This design was run with modified .lib files in place of the original ASAP7 PDK's. Gate delays, capacitances and power were changed (see the excerpt below), so these are not the results of the original ASAP7. The PDK's .lef, .gds and wire RC files are unchanged.

File: src/rtl/pipe_ctrl_pkg.sv
// +----------------------------------------------------------------------+
// | pipe_ctrl_pkg : shared types and defaults for the pipeline stall      |
// |                 sequencer                                            |
// | Rev 1.0                                                              |
// +----------------------------------------------------------------------+
`default_nettype none

package pipe_ctrl_pkg;

  typedef enum logic [1:0] {
    RUN       = 2'd0,
    DMEM_WAIT = 2'd1,
    IMEM_WAIT = 2'd2,
    HALT      = 2'd3
  } pipe_state_t;

  localparam int unsigned MAX_WAIT_DEFAULT = 15;

endpackage

`default_nettype wire

File: src/rtl/pipe_wait_timer.sv
// +----------------------------------------------------------------------+
// | pipe_wait_timer : memory-wait cycle counter with expiry detection     |
// | Rev 1.0                                                              |
// +----------------------------------------------------------------------+
`default_nettype none

module pipe_wait_timer #(
  parameter int unsigned MAX_WAIT = 15,
  parameter int unsigned WAIT_W   = $clog2(MAX_WAIT + 1)
) (
  input  logic              clk,
  input  logic              rst_n,
  input  logic              clr,
  input  logic              en,
  output logic [WAIT_W-1:0] wait_cnt,
  output logic              expire
);

  localparam logic [WAIT_W-1:0] LIMIT = WAIT_W'(MAX_WAIT - 1);
  localparam logic [WAIT_W-1:0] SAT   = WAIT_W'(MAX_WAIT);

  logic [WAIT_W-1:0] wait_cnt_q;
  logic [WAIT_W-1:0] wait_cnt_d;

  // Saturates at MAX_WAIT so the count can never wrap back into range.
  always_comb begin
    wait_cnt_d = wait_cnt_q;
    if (clr) begin
      wait_cnt_d = '0;
    end else if (en && (wait_cnt_q != SAT)) begin
      wait_cnt_d = wait_cnt_q + WAIT_W'(1);
    end
  end

  always_ff @(posedge clk or negedge rst_n) begin
    if (!rst_n) begin
      wait_cnt_q <= '0;
    end else begin
      wait_cnt_q <= wait_cnt_d;
    end
  end

  assign wait_cnt = wait_cnt_q;
  assign expire   = en && (wait_cnt_q == LIMIT);

endmodule

`default_nettype wire

File: src/rtl/pipeline_stall_ctrl.sv
// +----------------------------------------------------------------------+
// | pipeline_stall_ctrl : merges hazard and memory-wait requests into     |
// |                       per-stage stall/flush controls with timeout.    |
// | Optional macro PIPE_PERF_CNT_EN builds the stall/flush counters.      |
// | Rev 1.0                                                              |
// +----------------------------------------------------------------------+
`default_nettype none

module pipeline_stall_ctrl
  import pipe_ctrl_pkg::*;
#(
  parameter int unsigned MAX_WAIT = MAX_WAIT_DEFAULT,
  parameter int unsigned CNT_W    = 32
) (
  input  logic             clk,
  input  logic             rst_n,
  input  logic             lu_hazard,
  input  logic             br_taken_ex,
  input  logic             imem_ack,
  input  logic             dmem_req,
  input  logic             dmem_ack,
  output logic             stall_if,
  output logic             stall_id,
  output logic             stall_ex,
  output logic             stall_mem,
  output logic             flush_id,
  output logic             flush_ex,
  output logic             flush_wb,
  output logic             mem_err,
  output logic [CNT_W-1:0] stall_cycles,
  output logic [CNT_W-1:0] flush_count
);

  localparam int unsigned WAIT_W = $clog2(MAX_WAIT + 1);

  pipe_state_t state_q, state_d;
  logic        drop_fetch_q, drop_fetch_d;
  logic        mem_err_q, mem_err_d;

  logic s_if, s_id, s_ex, s_mem, f_id, f_ex, f_wb;
  logic br_flush;
  logic dmem_stall;
  logic expire;
  logic [WAIT_W-1:0] wait_cnt_unused;

  assign dmem_stall = dmem_req && !dmem_ack;

  always_comb begin
    state_d      = state_q;
    drop_fetch_d = drop_fetch_q;
    mem_err_d    = mem_err_q;
    s_if         = 1'b0;
    s_id         = 1'b0;
    s_ex         = 1'b0;
    s_mem        = 1'b0;
    f_id         = 1'b0;
    f_ex         = 1'b0;
    f_wb         = 1'b0;
    br_flush     = 1'b0;
    case (state_q)
      RUN: begin
        if (dmem_stall) begin
          {s_if, s_id, s_ex, s_mem} = 4'hF;
          f_wb    = 1'b1;
          state_d = DMEM_WAIT;
        end else if (br_taken_ex) begin
          f_id     = 1'b1;
          f_ex     = 1'b1;
          br_flush = 1'b1;
        end else if (!imem_ack) begin
          s_if    = 1'b1;
          f_id    = 1'b1;
          state_d = IMEM_WAIT;
        end else if (lu_hazard) begin
          s_if = 1'b1;
          s_id = 1'b1;
          f_ex = 1'b1;
        end
      end
      // EX is frozen here, so a taken branch is simply re-presented later.
      DMEM_WAIT: begin
        if (dmem_ack) begin
          state_d = RUN;
        end else begin
          {s_if, s_id, s_ex, s_mem} = 4'hF;
          f_wb = 1'b1;
          if (expire) begin
            mem_err_d = 1'b1;
            state_d   = HALT;
          end
        end
      end
      IMEM_WAIT: begin
        s_if = 1'b1;
        f_id = 1'b1;
        if (imem_ack) begin
          // A fetch issued before a taken branch is stale and must be dropped.
          s_if         = 1'b0;
          f_id         = drop_fetch_q || br_taken_ex;
          f_ex         = br_taken_ex;
          br_flush     = br_taken_ex;
          drop_fetch_d = 1'b0;
          state_d      = RUN;
        end else if (expire) begin
          mem_err_d = 1'b1;
          state_d   = HALT;
        end else if (dmem_stall) begin
          {s_if, s_id, s_ex, s_mem} = 4'hF;
          f_id    = 1'b0;
          f_wb    = 1'b1;
          state_d = DMEM_WAIT;
        end else if (br_taken_ex) begin
          f_ex         = 1'b1;
          drop_fetch_d = 1'b1;
          br_flush     = 1'b1;
        end
      end
      HALT: begin
        {s_if, s_id, s_ex, s_mem} = 4'hF;
      end
      default: begin
        state_d = RUN;
      end
    endcase
  end

  always_ff @(posedge clk or negedge rst_n) begin
    if (!rst_n) begin
      state_q      <= RUN;
      drop_fetch_q <= 1'b0;
      mem_err_q    <= 1'b0;
    end else begin
      state_q      <= state_d;
      drop_fetch_q <= drop_fetch_d;
      mem_err_q    <= mem_err_d;
    end
  end

  pipe_wait_timer #(
    .MAX_WAIT (MAX_WAIT),
    .WAIT_W   (WAIT_W)
  ) u_wait_timer (
    .clk      (clk),
    .rst_n    (rst_n),
    .clr      (state_d != state_q),
    .en       ((state_q == DMEM_WAIT) || (state_q == IMEM_WAIT)),
    .wait_cnt (wait_cnt_unused),
    .expire   (expire)
  );

  // Outputs are held low for the whole time reset is asserted.
  assign stall_if  = rst_n && s_if;
  assign stall_id  = rst_n && s_id;
  assign stall_ex  = rst_n && s_ex;
  assign stall_mem = rst_n && s_mem;
  assign flush_id  = rst_n && f_id;
  assign flush_ex  = rst_n && f_ex;
  assign flush_wb  = rst_n && f_wb;
  assign mem_err   = mem_err_q;

`ifdef PIPE_PERF_CNT_EN
  logic [CNT_W-1:0] stall_cycles_q, stall_cycles_d;
  logic [CNT_W-1:0] flush_count_q, flush_count_d;

  always_comb begin
    stall_cycles_d = stall_cycles_q + (s_if ? CNT_W'(1) : CNT_W'(0));
    flush_count_d  = flush_count_q + (br_flush ? CNT_W'(1) : CNT_W'(0));
  end

  always_ff @(posedge clk or negedge rst_n) begin
    if (!rst_n) begin
      stall_cycles_q <= '0;
      flush_count_q  <= '0;
    end else begin
      stall_cycles_q <= stall_cycles_d;
      flush_count_q  <= flush_count_d;
    end
  end

  assign stall_cycles = stall_cycles_q;
  assign flush_count  = flush_count_q;
`else
  logic perf_unused;
  assign perf_unused  = br_flush;
  assign stall_cycles = '0;
  assign flush_count  = '0;
`endif

endmodule

`default_nettype wire

File: config.mk
export PLATFORM = asap7
export DESIGN_NAME = pipeline_stall_ctrl
export DESIGN_NICKNAME = d
export VERILOG_FILES = /design/src/rtl/pipe_ctrl_pkg.sv /design/src/rtl/pipe_wait_timer.sv /design/src/rtl/pipeline_stall_ctrl.sv
export SDC_FILE = /design/constraint.sdc
export NUM_CORES = 1
export LEC_CHECK = 0
export BUFFER_PORTS_ARGS = -buffer_cell BUFx2_ASAP7_75t_R
export CAP_MARGIN = 40
export CORE_AREA = 1 1 6.9 7.1
export CORNER = TC
export CTS_BUF_LIST = BUFx4_ASAP7_75t_R
export DETAILED_ROUTE_END_ITERATION = 16
export DIE_AREA = 0 0 7.9 8.1
export PLACE_DENSITY = 0.82
export REMOVE_ABC_BUFFERS = 1
export SLEW_MARGIN = 40
export SYNTH_ARGS = -nofsm -noshare
export SYNTH_HDL_FRONTEND = slang
export SYNTH_HIERARCHICAL = 1
export SYNTH_MINIMUM_KEEP_SIZE = 0
export SYNTH_SLANG_ARGS = --single-unit
export TC_NLDM_LIB_FILES = /design/modified/asap7sc7p5t_AO_RVT_TT_nldm_211120.lib /design/modified/asap7sc7p5t_INVBUF_RVT_TT_nldm_220122.lib /design/modified/asap7sc7p5t_OA_RVT_TT_nldm_211120.lib /design/modified/asap7sc7p5t_SIMPLE_RVT_TT_nldm_211120.lib /design/modified/asap7sc7p5t_SEQ_RVT_TT_nldm_220123.lib
File: constraint.sdc
# times in ps, capacitances in fF
create_clock -name clk -period 540 [get_ports clk]
set_input_delay 81 -clock clk [delete_from_list [all_inputs] [get_ports clk]]
set_output_delay 81 -clock clk [all_outputs]
set_load 1 [all_outputs]
File: asap7_excerpts/config.mk
# From asap7/config.mk (excerpt)
# A value set with ?= is a default, which the design's own settings replace.
export DONT_USE_CELLS          = *x1p*_ASAP7* *xp*_ASAP7*
export DONT_USE_CELLS          += SDF* ICG*
export MIN_ROUTING_LAYER       ?= M2
export MIN_CLK_ROUTING_LAYER   ?= M4
export MAX_ROUTING_LAYER       ?= M7
File: asap7_excerpts/tech.lef
# From asap7/lef/asap7_tech_1x_201209.lef (excerpt)
LAYER M2
  TYPE ROUTING ;
  DIRECTION HORIZONTAL ;
  WIDTH 0.018 ;
  PITCH 0.045 0.036 ;
END M2
LAYER M3
  TYPE ROUTING ;
  DIRECTION VERTICAL ;
  PITCH 0.036 ;
  WIDTH 0.018 ;
END M3
LAYER M4
  TYPE ROUTING ;
  DIRECTION HORIZONTAL ;
  PITCH 0.048 ;
  WIDTH 0.024 ;
END M4
LAYER M5
  TYPE ROUTING ;
  DIRECTION VERTICAL ;
  PITCH 0.048 ;
  WIDTH 0.024 ;
END M5
LAYER M6
  TYPE ROUTING ;
  DIRECTION HORIZONTAL ;
  PITCH 0.064 ;
  WIDTH 0.032 ;
END M6
LAYER M7
  TYPE ROUTING ;
  DIRECTION VERTICAL ;
  PITCH 0.064 ;
  WIDTH 0.032 ;
  TYPE ROUTING ;
  DIRECTION VERTICAL ;
END M7
# From asap7/lef/asap7sc7p5t_28_R_1x_220121a.lef (excerpt)
SITE asap7sc7p5t
  CLASS CORE ;
  SIZE 0.054 BY 0.270 ;
END asap7sc7p5t
File: asap7_excerpts/setRC.tcl
# From asap7/setRC.tcl (excerpt)
# Resistance in kohm and capacitance in fF, per um of wire. Final timing uses extracted values instead.
set_layer_rc -layer M2 -resistance 4.62311E-02 -capacitance 1.84542E-01
set_layer_rc -layer M3 -resistance 3.63251E-02 -capacitance 1.53955E-01
set_layer_rc -layer M4 -resistance 2.03083E-02 -capacitance 1.89434E-01
set_layer_rc -layer M5 -resistance 1.93005E-02 -capacitance 1.71593E-01
set_layer_rc -layer M6 -resistance 1.18619E-02 -capacitance 1.76146E-01
set_layer_rc -layer M7 -resistance 1.25311E-02 -capacitance 1.47030E-01
set_wire_rc -signal -resistance 3.23151E-02 -capacitance 1.73323E-01
set_wire_rc -clock -resistance 5.13971E-02 -capacitance 1.44549E-01
File: asap7_excerpts/modified/cells.lib
/* modified .lib: these are not the original PDK's values */
/* Excerpt of the modified library that the flow read. Cells: for some kinds of gate, the type with
   the most instances after synthesis of the first run. Some cells of the worst setup path after
   layout of the first run are included. Some of that path's arcs have their delay table, with only
   the index points near the path's slews and loads. Of an arc's conditions, only those that set its
   delay on the path are kept. The other tables are samples, cut to their first index points. All
   files have the units and conditions of the first. Other cells, attributes and tables are omitted.
   */
/* /design/modified/asap7sc7p5t_AO_RVT_TT_nldm_211120.lib (modified) */
library (asap7sc7p5t_AO_RVT_TT_nldm_211120) {
  delay_model : table_lookup;
  capacitive_load_unit (1,ff);
  leakage_power_unit : "1pW";
  time_unit : "1ps";
  voltage_unit : "1V";
  nom_voltage : 0.7;
  lu_table_template (delay_template_7x7_x1) {
    variable_1 : input_net_transition;
    variable_2 : total_output_net_capacitance;
  }
  cell (AOI22x1_ASAP7_75t_R) {
    area : 0.1458;
    leakage_power () {
      value : 146.364;
    }
    pin (Y) {
      direction : output;
      function : "(!A1 * !B1) + (!A1 * !B2) + (!A2 * !B1) + (!A2 * !B2)";
      timing () {
        related_pin : "B1";
        timing_sense : negative_unate;
        timing_type : combinational;
        when : "(!A1 * !A2 * B2)";
        cell_fall (delay_template_7x7_x1) {
          index_1 ("5, 10, 20, 40");
          index_2 ("0.72, 1.44");
          values ( \
            "8.22381, 10.0892", \
            "9.29792, 11.174", \
            "11.19, 13.2146", \
            "14.0322, 16.4558" \
          );
        }
      }
    }
    pin (A1) {
      direction : input;
      capacitance : 1.06054;
      rise_capacitance : 1.06054;
      fall_capacitance : 1.04315;
    }
    pin (A2) {
      direction : input;
      capacitance : 1.19342;
      rise_capacitance : 1.19336;
      fall_capacitance : 1.19342;
    }
    pin (B1) {
      direction : input;
      capacitance : 0.96768;
      rise_capacitance : 0.96768;
      fall_capacitance : 0.966747;
    }
    pin (B2) {
      direction : input;
      capacitance : 1.11014;
      rise_capacitance : 1.09627;
      fall_capacitance : 1.11014;
    }
  }
}
/* /design/modified/asap7sc7p5t_INVBUF_RVT_TT_nldm_220122.lib (modified) */
library (asap7sc7p5t_INVBUF_RVT_TT_nldm_211120) {
  lu_table_template (delay_template_7x7_x1) {
    variable_1 : input_net_transition;
    variable_2 : total_output_net_capacitance;
  }
  power_lut_template (power_template_7x7_x1) {
    variable_1 : input_transition_time;
    variable_2 : total_output_net_capacitance;
  }
  cell (BUFx2_ASAP7_75t_R) {
    area : 0.0729;
    leakage_power () {
      value : 129.605;
    }
    pin (Y) {
      direction : output;
      function : "A";
      timing () {
        related_pin : "A";
        timing_sense : positive_unate;
        timing_type : combinational;
        cell_fall (delay_template_7x7_x1) {
          index_1 ("5, 10, 20");
          index_2 ("1.44, 2.88, 5.76");
          values ( \
            "17.7302, 20.657, 25.7093", \
            "19.3481, 22.2957, 27.3486", \
            "22.8809, 25.7463, 30.7349" \
          );
        }
      }
      internal_power () {
        related_pin : "A";
        rise_power (power_template_7x7_x1) {
          index_1 ("5, 10");
          index_2 ("1.44, 2.88");
          values ( \
            "0.121655, 0.127473", \
            "0.119104, 0.124438" \
          );
        }
      }
    }
    pin (A) {
      direction : input;
      capacitance : 0.368653;
      rise_capacitance : 0.368653;
      fall_capacitance : 0.368619;
    }
  }
  cell (INVx1_ASAP7_75t_R) {
    area : 0.04374;
    leakage_power () {
      value : 33.2532;
    }
    pin (Y) {
      direction : output;
      function : "!A";
      timing () {
        related_pin : "A";
        timing_sense : negative_unate;
        timing_type : combinational;
        cell_rise (delay_template_7x7_x1) {
          index_1 ("5, 10");
          index_2 ("0.72, 1.44, 2.88");
          values ( \
            "4.00615, 5.70792, 9.03379", \
            "5.04563, 6.73722, 10.0415" \
          );
        }
      }
    }
    pin (A) {
      direction : input;
      capacitance : 0.570334;
      rise_capacitance : 0.570334;
      fall_capacitance : 0.570075;
    }
  }
}
/* /design/modified/asap7sc7p5t_OA_RVT_TT_nldm_211120.lib (modified) */
library (asap7sc7p5t_OA_RVT_TT_nldm_211120) {
  lu_table_template (delay_template_7x7_x1) {
    variable_1 : input_net_transition;
    variable_2 : total_output_net_capacitance;
  }
  power_lut_template (power_template_7x7_x1) {
    variable_1 : input_transition_time;
    variable_2 : total_output_net_capacitance;
  }
  cell (OA21x2_ASAP7_75t_R) {
    area : 0.10206;
    leakage_power () {
      value : 108.471;
    }
    pin (Y) {
      direction : output;
      function : "(A1 * B) + (A2 * B)";
      timing () {
        related_pin : "A1";
        timing_sense : positive_unate;
        timing_type : combinational;
        cell_fall (delay_template_7x7_x1) {
          index_1 ("20, 40");
          index_2 ("1.44, 2.88");
          values ( \
            "23.7707, 26.7573", \
            "27.7254, 30.7326" \
          );
        }
      }
      internal_power () {
        related_pin : "B";
        when : "(!A1 * A2)";
        rise_power (power_template_7x7_x1) {
          index_1 ("5, 10");
          index_2 ("1.44, 2.88, 5.76");
          values ( \
            "0.14932, 0.156536, 0.163857", \
            "0.146137, 0.153135, 0.160643" \
          );
        }
      }
    }
    pin (A1) {
      direction : input;
      capacitance : 0.477028;
      rise_capacitance : 0.470545;
      fall_capacitance : 0.477028;
    }
    pin (A2) {
      direction : input;
      capacitance : 0.503006;
      rise_capacitance : 0.502175;
      fall_capacitance : 0.503006;
    }
    pin (B) {
      direction : input;
      capacitance : 0.492482;
      rise_capacitance : 0.492482;
      fall_capacitance : 0.485995;
    }
  }
}
/* /design/modified/asap7sc7p5t_SIMPLE_RVT_TT_nldm_211120.lib (modified) */
library (asap7sc7p5t_SIMPLE_RVT_TT_nldm_211120) {
  lu_table_template (delay_template_7x7_x1) {
    variable_1 : input_net_transition;
    variable_2 : total_output_net_capacitance;
  }
  cell (AND4x1_ASAP7_75t_R) {
    area : 0.10206;
    leakage_power () {
      value : 100.419;
    }
    pin (Y) {
      direction : output;
      function : "(A * B * C * D)";
      timing () {
        related_pin : "C";
        timing_sense : positive_unate;
        timing_type : combinational;
        cell_rise (delay_template_7x7_x1) {
          index_1 ("5, 10, 20");
          index_2 ("2.88, 5.76, 11.52");
          values ( \
            "33.015, 43.08, 62.0547", \
            "33.8491, 43.9274, 62.8922", \
            "35.337, 45.4073, 64.3855" \
          );
        }
      }
    }
    pin (A) {
      direction : input;
      capacitance : 0.463804;
      rise_capacitance : 0.462901;
      fall_capacitance : 0.463804;
    }
    pin (B) {
      direction : input;
      capacitance : 0.430966;
      rise_capacitance : 0.430966;
      fall_capacitance : 0.422112;
    }
    pin (C) {
      direction : input;
      capacitance : 0.428457;
      rise_capacitance : 0.428457;
      fall_capacitance : 0.41815;
    }
    pin (D) {
      direction : input;
      capacitance : 0.442868;
      rise_capacitance : 0.442868;
      fall_capacitance : 0.432746;
    }
  }
  cell (NAND2x1_ASAP7_75t_R) {
    area : 0.08748;
    leakage_power () {
      value : 53.8289;
    }
    pin (Y) {
      direction : output;
      function : "(!A) + (!B)";
      timing () {
        related_pin : "A";
        timing_sense : negative_unate;
        timing_type : combinational;
        cell_rise (delay_template_7x7_x1) {
          index_1 ("5, 10");
          index_2 ("0.72, 1.44");
          values ( \
            "6.01872, 7.73795", \
            "7.01365, 8.78932" \
          );
        }
      }
    }
    pin (A) {
      direction : input;
      capacitance : 0.722834;
      rise_capacitance : 0.722834;
      fall_capacitance : 0.696399;
    }
    pin (B) {
      direction : input;
      capacitance : 0.722942;
      rise_capacitance : 0.721855;
      fall_capacitance : 0.722942;
    }
  }
  cell (NOR2x1_ASAP7_75t_R) {
    area : 0.08748;
    leakage_power () {
      value : 89.4485;
    }
    pin (Y) {
      direction : output;
      function : "(!A * !B)";
      timing () {
        related_pin : "A";
        timing_sense : negative_unate;
        timing_type : combinational;
        cell_rise (delay_template_7x7_x1) {
          index_1 ("5, 10, 20");
          index_2 ("0.72, 1.44, 2.88");
          values ( \
            "8.16661, 10.6354, 15.4988", \
            "9.48967, 11.9779, 16.8667", \
            "11.5903, 14.3591, 19.2741" \
          );
        }
      }
    }
    pin (A) {
      direction : input;
      capacitance : 0.791074;
      rise_capacitance : 0.761357;
      fall_capacitance : 0.791074;
    }
    pin (B) {
      direction : input;
      capacitance : 0.803572;
      rise_capacitance : 0.803572;
      fall_capacitance : 0.801621;
    }
  }
  cell (OR2x2_ASAP7_75t_R) {
    area : 0.08748;
    pin (Y) {
      direction : output;
      function : "(A) + (B)";
      timing () {
        related_pin : "B";
        timing_sense : positive_unate;
        timing_type : combinational;
        cell_rise (delay_template_7x7_x1) {
          index_1 ("20, 40");
          index_2 ("1.44, 2.88");
          values ( \
            "19.2631, 22.0902", \
            "23.9458, 26.8333" \
          );
        }
      }
    }
    pin (A) {
      direction : input;
      capacitance : 0.542187;
      rise_capacitance : 0.53014;
      fall_capacitance : 0.542187;
    }
    pin (B) {
      direction : input;
      capacitance : 0.557217;
      rise_capacitance : 0.557217;
      fall_capacitance : 0.555928;
    }
  }
  cell (OR4x1_ASAP7_75t_R) {
    area : 0.10206;
    leakage_power () {
      value : 100.374;
    }
    pin (Y) {
      direction : output;
      function : "(A) + (B) + (C) + (D)";
    }
    pin (A) {
      direction : input;
      capacitance : 0.637907;
      rise_capacitance : 0.637907;
      fall_capacitance : 0.633973;
    }
    pin (B) {
      direction : input;
      capacitance : 0.590485;
      rise_capacitance : 0.578949;
      fall_capacitance : 0.590485;
    }
    pin (C) {
      direction : input;
      capacitance : 0.586121;
      rise_capacitance : 0.574621;
      fall_capacitance : 0.586121;
    }
    pin (D) {
      direction : input;
      capacitance : 0.606938;
      rise_capacitance : 0.593627;
      fall_capacitance : 0.606938;
    }
  }
  cell (TIEHIx1_ASAP7_75t_R) {
    area : 0.04374;
    leakage_power () {
      value : 0.63132;
    }
    pin (H) {
      direction : output;
      function : "1";
    }
  }
  cell (XOR2x2_ASAP7_75t_R) {
    area : 0.16038;
    leakage_power () {
      value : 157.935;
    }
    pin (Y) {
      direction : output;
      function : "(A * !B) + (!A * B)";
      timing () {
        related_pin : "B";
        timing_sense : negative_unate;
        timing_type : combinational;
        when : "A";
        cell_rise (delay_template_7x7_x1) {
          index_1 ("20, 40, 80");
          index_2 ("1.44, 2.88");
          values ( \
            "22.6436, 24.9177", \
            "26.1694, 28.483", \
            "31.201, 33.4738" \
          );
        }
      }
    }
    pin (A) {
      direction : input;
      capacitance : 0.79192;
      rise_capacitance : 0.721666;
      fall_capacitance : 0.79192;
    }
    pin (B) {
      direction : input;
      capacitance : 0.835947;
      rise_capacitance : 0.835947;
      fall_capacitance : 0.82933;
    }
  }
}
/* /design/modified/asap7sc7p5t_SEQ_RVT_TT_nldm_220123.lib (modified) */
library (asap7sc7p5t_SEQ_RVT_TT_nldm_220123) {
  lu_table_template (delay_template_7x7) {
    variable_1 : input_net_transition;
    variable_2 : total_output_net_capacitance;
  }
  power_lut_template (passive_power_template_7x1) {
    variable_1 : input_transition_time;
  }
  cell (DFFASRHQNx1_ASAP7_75t_R) {
    area : 0.37908;
    leakage_power () {
      value : 302.983;
    }
    pin (QN) {
      direction : output;
      function : "IQN";
      timing () {
        related_pin : "CLK";
        timing_sense : non_unate;
        timing_type : rising_edge;
        cell_fall (delay_template_7x7) {
          index_1 ("10, 20, 40");
          index_2 ("2.88, 5.76, 11.52");
          values ( \
            "53.088, 63.4284, 80.0754", \
            "55.6758, 66.018, 82.6664", \
            "60.0399, 70.3852, 87.0454" \
          );
        }
      }
    }
    pin (CLK) {
      direction : input;
      capacitance : 0.370319;
      rise_capacitance : 0.370319;
      fall_capacitance : 0.368877;
      internal_power () {
        when : "(!D * !RESETN * !SETN * !QN)";
        rise_power (passive_power_template_7x1) {
          index_1 ("5, 10");
          values ( \
            "0.234972, 0.232415" \
          );
        }
      }
    }
    pin (D) {
      direction : input;
      capacitance : 0.449343;
      rise_capacitance : 0.449343;
      fall_capacitance : 0.447004;
    }
    pin (RESETN) {
      direction : input;
      capacitance : 0.591832;
      rise_capacitance : 0.591832;
      fall_capacitance : 0.589859;
    }
    pin (SETN) {
      direction : input;
      capacitance : 0.86356;
      rise_capacitance : 0.861792;
      fall_capacitance : 0.86356;
    }
    ff (IQN,IQNN) {
      clear : "!SETN";
      clocked_on : "CLK";
      next_state : "!D";
      preset : "!RESETN";
    }
  }
}
(results with the modified .lib)
Word level (Yosys, flattened, before mapping)
Cells that the tools add are included.

Output and inout port bits: 72. Register bits after elaboration: 8.

Mux-type cells: 48. Add/subtract/negate cells: 1. Reduce and logical (&&, ||, !) cells: 18. Equality and inequality tests: 10.

Operator list (number): 1-bit 2-to-1 mux (30); 2-bit 2-to-1 mux (8); 1-bit one-hot mux with 4 select lines (3); 1-bit logical AND (9); 4-bit 2-to-1 mux (2); 2-bit inequality test (second input constant) (4); 1-bit one-hot mux with 2 select lines (3); 2-bit one-hot mux with 3 select lines (1); 2-bit nonzero test (3); 4-bit by 1-bit adder with 4-bit output (second input constant) (1); 2-bit == test (second input constant) (2); 4-bit == test (second input constant) (1); 4-bit inequality test (second input constant) (1); 4-bit AND reduction (1); 1-bit one-hot mux with 3 select lines (1); 3-bit AND reduction (1); 2-bit by 1-bit == test with 1-bit output (second input constant) (1); 2-bit logical NOT (1); 1-bit logical OR (2); 2-bit inequality test (1); 1-bit logical NOT (1).

Logic depth before layout (Yosys ltp)
Gate-level depths: netlist of the first run.

Word-level depth: 8. Gate-level depth with buffers: 10.

By module
The synthesis of the first run kept the hierarchy.

By module, submodules not included: pipeline_stall_ctrl (instances 1, area an instance 12.539 sq um, cells each 136, sequential area each 1.516 sq um); pipe_wait_timer (instances 1, area an instance 3.470 sq um, cells each 25, sequential area each 1.516 sq um).

Worst setup path after synthesis of the first run
No wires, ideal clock.

Path type: reg2out. Start: register state_q[1]. End: output stall_mem. Setup slack: 239.4 ps. Buffers on the path: 2. Data required time: 459.0 ps. Data arrival time: 219.6 ps. Cell stages (with the launch flop): 9. Cell sequence: DFFASRHQNx1 > BUFx2 > XOR2x2 > AND4x1 > OR2x2 > AO21x1 > AO221x1 > INVx1 > BUFx2.

Longest elaborated chain between the ends: 7. Elaborated cells between the ends (all ways): 10. Classes of those cells: eq/ne: 3; mux: 3; reduce/logical: 4.

Ends and longest elaborated chain: from (decl) (RTL line pipeline_stall_ctrl.sv:36) `pipe_state_t state_q, state_d;`; from (signal assigned) (RTL line pipeline_stall_ctrl.sv:133) `state_q <= state_d;`; 2-bit by 1-bit == test with 1-bit output or 2-bit == test (tied branches) (RTL line pipeline_stall_ctrl.sv:146) `.en ((state_q == DMEM_WAIT) || (state_q == IMEM_WAIT)),`; 1-bit logical OR * (RTL line pipeline_stall_ctrl.sv:146); 1-bit logical AND * (RTL line pipe_wait_timer.sv:44) `assign expire = en && (wait_cnt_q == LIMIT);`; via expire (RTL line pipeline_stall_ctrl.sv:43) `logic expire;`; 1-bit 2-to-1 mux * (2 in series); 1-bit one-hot mux with 4 select lines *; 1-bit logical AND *; to (decl) (RTL line pipeline_stall_ctrl.sv:25) `output logic stall_mem,`.

Mark *: on every way through the listed nets, which the timed path passes. The rest lies on a longest branch.

Final worst setup path of the first run
Start: register state_q[1]. End: output stall_id.

Longest elaborated chain between the ends: 7. Elaborated cells between the ends (all ways): 10. Classes of those cells: eq/ne: 3; mux: 3; reduce/logical: 4.

Ends and longest elaborated chain: 2-bit by 1-bit == test with 1-bit output or 2-bit == test (tied branches) (RTL line pipeline_stall_ctrl.sv:146); 1-bit logical OR * (RTL line pipeline_stall_ctrl.sv:146); 1-bit logical AND * (RTL line pipe_wait_timer.sv:44); via expire (RTL line pipeline_stall_ctrl.sv:43); 1-bit 2-to-1 mux * (RTL line pipeline_stall_ctrl.sv:104) `end else if (expire) begin`; 1-bit 2-to-1 mux * (RTL line pipeline_stall_ctrl.sv:96) `if (imem_ack) begin`; 1-bit one-hot mux with 4 select lines * (RTL line pipeline_stall_ctrl.sv:60) `case (state_q)`; 1-bit logical AND * (RTL line pipeline_stall_ctrl.sv:153) `assign stall_id = rst_n && s_id;`; to (decl) (RTL line pipeline_stall_ctrl.sv:23) `output logic stall_id,`.

Marks and branches as above.

The excerpt's cells in the synthesized netlist of the first run
Instances and area: BUFx2 (number 68, total area 4.957 sq um); INVx1 (number 14, total area 0.612 sq um); OA21x2 (number 9, total area 0.919 sq um); DFFASRHQNx1 (number 8, total area 3.033 sq um); AND4x1 (number 7, total area 0.714 sq um); NAND2x1 (number 4, total area 0.350 sq um); AOI22x1 (number 3, total area 0.437 sq um); OR4x1 (number 3, total area 0.306 sq um); NOR2x1 (number 3, total area 0.262 sq um); OR2x2 (number 2, total area 0.175 sq um); TIEHIx1 (number 2, total area 0.087 sq um); XOR2x2 (number 1, total area 0.160 sq um); types not in the excerpt (18) (number 37, total area 3.995 sq um); all cells (number 161, total area 16.009 sq um).

Cell delays on the worst setup path of the routed design of the first run
Loads are pin plus wire capacitance. Wire resistance can move a delay away from a plain table lookup.

Path type: reg2out. Clock arrival at the launching flip-flop: 42.2 ps.

Arcs: DFFASRHQNx1 (pins CLK -> QN, edge in and out rise -> fall, input wire delay 0.0 ps, input transition 11.1 ps, load 8.74 fF, arc delay 71.9 ps); XOR2x2 (pins B -> Y, edge in and out fall -> rise, input wire delay 0.5 ps, input transition 61.2 ps, load 2.81 fF, arc delay 30.9 ps); AND4x1 (pins C -> Y, edge in and out rise -> rise, input wire delay 0.2 ps, input transition 11.8 ps, load 2.92 fF, arc delay 34.2 ps); OR2x2 (pins B -> Y, edge in and out rise -> rise, input wire delay 0.3 ps, input transition 28.2 ps, load 1.17 fF, arc delay 20.6 ps); AO21x1 (pins A2 -> Y, edge in and out rise -> rise, input wire delay 0.1 ps, input transition 8.5 ps, load 1.69 fF, arc delay 19.7 ps); AOI22x1 (pins B1 -> Y, edge in and out rise -> fall, input wire delay 0.1 ps, input transition 17.6 ps, load 0.65 fF, arc delay 10.5 ps); OA21x2 (pins A1 -> Y, edge in and out fall -> fall, input wire delay 0.1 ps, input transition 21.7 ps, load 0.39 fF, arc delay 21.9 ps); BUFx2 (pins A -> Y, edge in and out fall -> fall, input wire delay 0.0 ps, input transition 6.8 ps, load 1.23 fF, arc delay 17.8 ps).

Data arrival time: 271.1 ps. Data required time: 459.0 ps. Setup slack: 187.9 ps.

(results with the modified .lib)
==> results of run 1 <==
worst paths after layout:
kind | depth (start not counted) | startpoint | end | slack, ps
min reg2reg | 2 | drop_fetch_q | drop_fetch_q | 53
max in group asynchronous | 1 | rst_n | mem_err | 487
min | 1 | rst_n | u_wait_timer/wait_cnt[3] | 44
max reg2reg | 8 | state_q[1] | u_wait_timer/wait_cnt[2] | 282
max | 7 | state_q[1] | stall_id | 188
min in group clk | 2 | drop_fetch_q | drop_fetch_q | 53
sequential cells by signal, summed over array words and instances, names as in the netlist:
register,flops
drop_fetch_q,1
mem_err,1
state_q,2
u_wait_timer/wait_cnt,4
cell usage after synthesis, drive strengths merged:
library cell  number
BUF               73
AO221              2
INV               17
AND5               1
OA33               1
AOI22              3
TIEHI              2
NAND2              4
TIELO              1
OR2                2
AND2               6
OA211              4
OR5                1
NOR2               3
AO21               2
AND3               4
AO222              1
OAI21              1
OR3                2
OA21               9
XOR2               1
DFFASRHQN          8
AND4               7
OR4                3
AO22               1
AOI211             2
per-layer routing:
layer	GRT usage (%)	routed length [um]
M2	8.97	68
M3	9.62	114
M4	4.31	59
M5	3.82	31
M6	0	0
M7	0	0
logic make-up (layout without fill, tap and decap cells):
logic type | count (synthesis) | in the layout | share of synthesized area [%]
AND/OR/NAND/NOR | 33 | 33 | 19.3
AO/OA/AOI/OAI | 26 | 26 | 20.1
other | 3 | 72 | 0.820
buffers and inverters | 90 | 34 | 39.8
flip-flops | 8 | 8 | 18.9
XOR/XNOR | 1 | 1 | 1.00
stage by stage:
stage               std cells  hold slack [ps]
global route              218             43.9
detailed placement        215             53.3
finish                    218             44.2
CTS                       218             44.2
floorplan                 157             52.0
global placement          215             53.6
area by class of cell:
| type | count | area, um2 |
|---|---|---|
| inverter | 17 | 0.802 |
| tie | 72 | 3.15 |
| multi-input combinational | 60 | 6.47 |
| tap | 44 | 1.28 |
| fill | 197 | 18.6 |
| timing repair buffer | 14 | 1.02 |
| sequential | 8 | 3.03 |
| clock buffer | 3 | 0.306 |
power breakdown:
part | switching [mW] | total [mW] | internal [mW]
combinational | 0.0169 | 0.0271 | 0.0103
clock | 0.00459 | 0.0115 | 0.00693
sequential | 0.00535 | 0.0223 | 0.0170
total | 0.0268 | 0.0609 | 0.0341
==> results.toml, run 1 <==
[run_status]
status = "completed"

[timing]
fin_crit_ps = 352
tightest_slew_ps = 71.0
fin_crit_sh_pct = 65.2
rsz0062_at_grt = "false"
drv_slew = 0
timing.setup.tns_ps = 0
hold_viol = 0
clock-skew-final_ps = 0.816
maxSlewHeadroom_pct = 77.8
max_freq_ghz = 2.84
fin_ws_ps = 188
setup_viol = 0

[clocking]
cts_num_sinks = 8
cts_tree = "done"
cts_root_buf = "BUFx4"
cts_htree_levels = 1
cts_buffers = 3
post_cts_resized = 0
clkLatencyLatePin_ps = 42
postCtsSetupRepairBufs = 0
path_clk_slew_ps = 11
postCtsHoldBufs = 0
clk_path_buf_depth = 2

[critical_path]
crit_type = "register to primary output"
crit_buf_inv = 1
crit_slowest_cell = "DFFASRHQNx1"
cp_top_family = "flip-flops"
crit_chain = "XOR2x2 > AND4x1 > OR2x2 > AO21x1 > AOI22x1 > OA21x2 > BUFx2"
critPathMaxStageDelay_ps = 72
critPathMaxFanout = 14
cp-end-kind = "primary output"
start_kind = "register"
crit_required_ps = 459
arrival_ps = 271

[detailed_routing]
totalWireLength_um = 273
routed-via-count = 1132
drtPass1Iterations = 2
final_antenna_net_count = 0
drc = 0
drt_first_iter_violations = 46
post_drt_wl_per_cell_um = 1.25
via_per_inst = 5.19

[final_layout]
utilization_pct = 46.4
area_growth_pct = 0.364
drive_gt1_share_pct = 25.9
nets = 183
stdcell_area_um2 = 16.1
mostFrequentLayoutCells = "TIELOx1 (64), INVx1 (14), BUFx2 (14)"
diodes = 0
layout_commonest_cell = "TIELOx1"

[place]
dp_slack_ps = 236
port_buffers = 14
dp_hpwl_um = 238
place_congestion = 0.474
dpl-instance-area_um2 = 15.8

[yosys]
synth_area_per_cell_um2 = 0.0994
synthTopCellsByArea = "BUFx2 (31%), DFFASRHQNx1 (19%), OA21x2 (5.7%), AND4x1 (4.5%), INVx1 (3.8%)"
ys_ff_latch = 8
ys_warn_count = 33
ys_types = 30
synth_top_area_share_pct = 31.0
synthCells = 161
synth_top_cell_by_area = "BUFx2"
syn-cell-area_um2 = 16.0
seq_area_frac_synth_pct = 18.9

[global_route]
grt_pass1_wl_um = 438
grt_usage_pct = 5.34
overflow = 0
grt_max_degree = 15
grt_pass1_vias = 1111

[floorplan]
core_um2 = 34.6
dieArea_um2 = 64.0
start_util_pct = 46.2
core.rowCount = 22
io_pins = 79
fp.dieW_um = 7.90
die_height_um = 8.10

[power_and_ir_drop]
leakage_nw = 8.10
p_total_mw = 0.0609
power.density_nw_per_um2 = 3790
ir_drop_mv = 2.43

[min_path]
hp-class = "primary input to asynchronous set/reset pin"

[run]
maxCapViolations = 0
(Power assumes the default switching activity.)
==> inputs of run 2 (changes only) <==
Settings changed: CORE_AREA 1 1 6.9 7.1 to 1 1 7.4 7.6, DIE_AREA 0 0 7.9 8.1 to 0 0 8.4 8.6, PLACE_DENSITY 0.82 to 0.74.
Clock period 540 ps to 310 ps, I/O delays scaled along.
(results with the modified .lib)
==> run 2 against run 1 <==
Worst hold slack worse by 34 ps. Combinational power is 92% higher. First-iteration DRC count is 87% lower. Highest routed layer unchanged.
==> results.toml, run 2 (synthesized netlist as in run 1, its figures left out) <==
[critical_path]
crit_type = "register to primary output"
critPathMaxFanout = 5
crit_buf_inv = 1
arrival_ps = 242
worst_r2r_path_depth = 8
crit_chain = "XOR2x2 > AND4x1 > OR2x2 > AO21x1 > AOI22x1 > OA21x2 > BUFx2"
start_kind = "register"
cp-end-kind = "primary output"
r2r_setup_slack_ps = 78
cp_top_family = "simple AND/OR/NAND/NOR gates"
crit_slowest_cell = "DFFASRHQNx1"
critPathMaxStageDelay_ps = 48
crit_required_ps = 264
r2r_end = "u_wait_timer/wait_cnt[2]"
rr_startpoint = "state_q[1]"

[timing]
rsz0062_at_grt = "false"
fin_ws_ps = 21.3
fin_crit_ps = 289
setup_viol = 0
clock-skew-final_ps = 1.08
hold_viol = 0
drv_slew = 0
fin_crit_sh_pct = 93.1
max_freq_ghz = 3.46
hold_ws_ps = 10.2
tightest_slew_ps = 47.0
timing.setup.tns_ps = 0
maxSlewHeadroom_pct = 85.3

[clocking]
postCtsSetupRepairBufs = 0
cts_num_sinks = 8
post_cts_resized = 0
clk_path_buf_depth = 2
cts_buffers = 3
clkLatencyLatePin_ps = 43
cts_root_buf = "BUFx4"
cts_htree_levels = 1
cts_tree = "done"
postCtsHoldBufs = 0
path_clk_slew_ps = 11

[final_layout]
largest_reg_flops = 4
instances_no_fill = 224
mostFrequentLayoutCells = "TIELOx1 (64), INVx1 (14), BUFx2 (14)"
drive_gt1_share_pct = 26.7
utilization_pct = 39.9
stdcell_area_um2 = 16.5
nets = 185
diodes = 0
area_growth_pct = 2.91
layout_commonest_cell = "TIELOx1"

[floorplan]
start_util_pct = 38.8
core.rowCount = 24
die_height_um = 8.60
core_um2 = 41.3
io_pins = 79
dieArea_um2 = 72.2
fp.dieW_um = 8.40

[place]
dp_slack_ps = 67.0
dpl-instance-area_um2 = 16.2
place_congestion = 0.490
dp.cells = 221
port_buffers = 14
dp_hpwl_um = 247

[global_route]
grt_usage_pct = 5.17
overflow = 0
grt_pass1_wl_um = 473
grt_pass1_vias = 1128
grt_max_degree = 14

[run]
maxCapViolations = 0

[power_and_ir_drop]
leakage_nw = 8.59
p_total_mw = 0.109
power.density_nw_per_um2 = 6600
ir_drop_mv = 1.37

[detailed_routing]
drc = 0
final_antenna_net_count = 0
post_drt_wl_per_cell_um = 1.30
totalWireLength_um = 292
via_per_inst = 5.05
wl_m3_um = 133
wl_m4_um = 50
routed-via-count = 1131
drt_first_iter_violations = 6
drtPass1Iterations = 2
routed.top_layer = "M5"
wl_m2_um = 89

[min_path]
hp-class = "primary input to asynchronous set/reset pin"

[run_status]
status = "completed"
[run 2: metal layers]
| layer | up-vias | track usage (%) |
|---|---|---|
| M4 | 48 | 4.44 |
| M5 | 0 | 2.28 |
| M7 | - | 0 |
| M6 | 0 | 0 |
| M2 | 530 | 9.58 |
| M1 | 426 | - |
| M3 | 127 | 9.33 |
[run 2: layout make-up]
type / instances / area [um2]
fillers: 242 / 24.8
multi-input cells: 60 / 6.47
tie cells: 72 / 3.15
flip-flops and latches: 8 / 3.03
well taps: 48 / 1.40
repair buffers: 16 / 1.31
inverters: 17 / 0.802
clock buffers: 3 / 0.306
[run 2: worst register-to-register path, delay by kind of cell (launching register included)]
family	cells	stage delay, ps
AOI/OAI and AO/OA	2	42
xor gates and xnor gates	1	26
buffers and inverters	2	19
DFF	1	48
and+or+nand+nor	3	84
[run 2: worst max path at each step]
stage | slack (ps) | start | depth (start not counted) | to
6_report | 21 | state_q[1] | 7 | stall_id
5_1_grt | 13 | state_q[1] | 7 | stall_id
4_1_cts | 20 | state_q[1] | 7 | flush_ex
3_5_place_dp | 67 | state_q[1] | 7 | flush_ex
3_3_place_gp | 68 | state_q[1] | 7 | flush_ex
2_1_floorplan | 67 | state_q[1] | 6 | stall_id
[run 2: power by group]
group	total, mW	internal, mW	switching, mW	leakage [nW]
Clock	0.0203	0.0121	0.00820	0.340
Sequential	0.0365	0.0295	0.00695	1.32
Combinational	0.0520	0.0195	0.0325	6.94
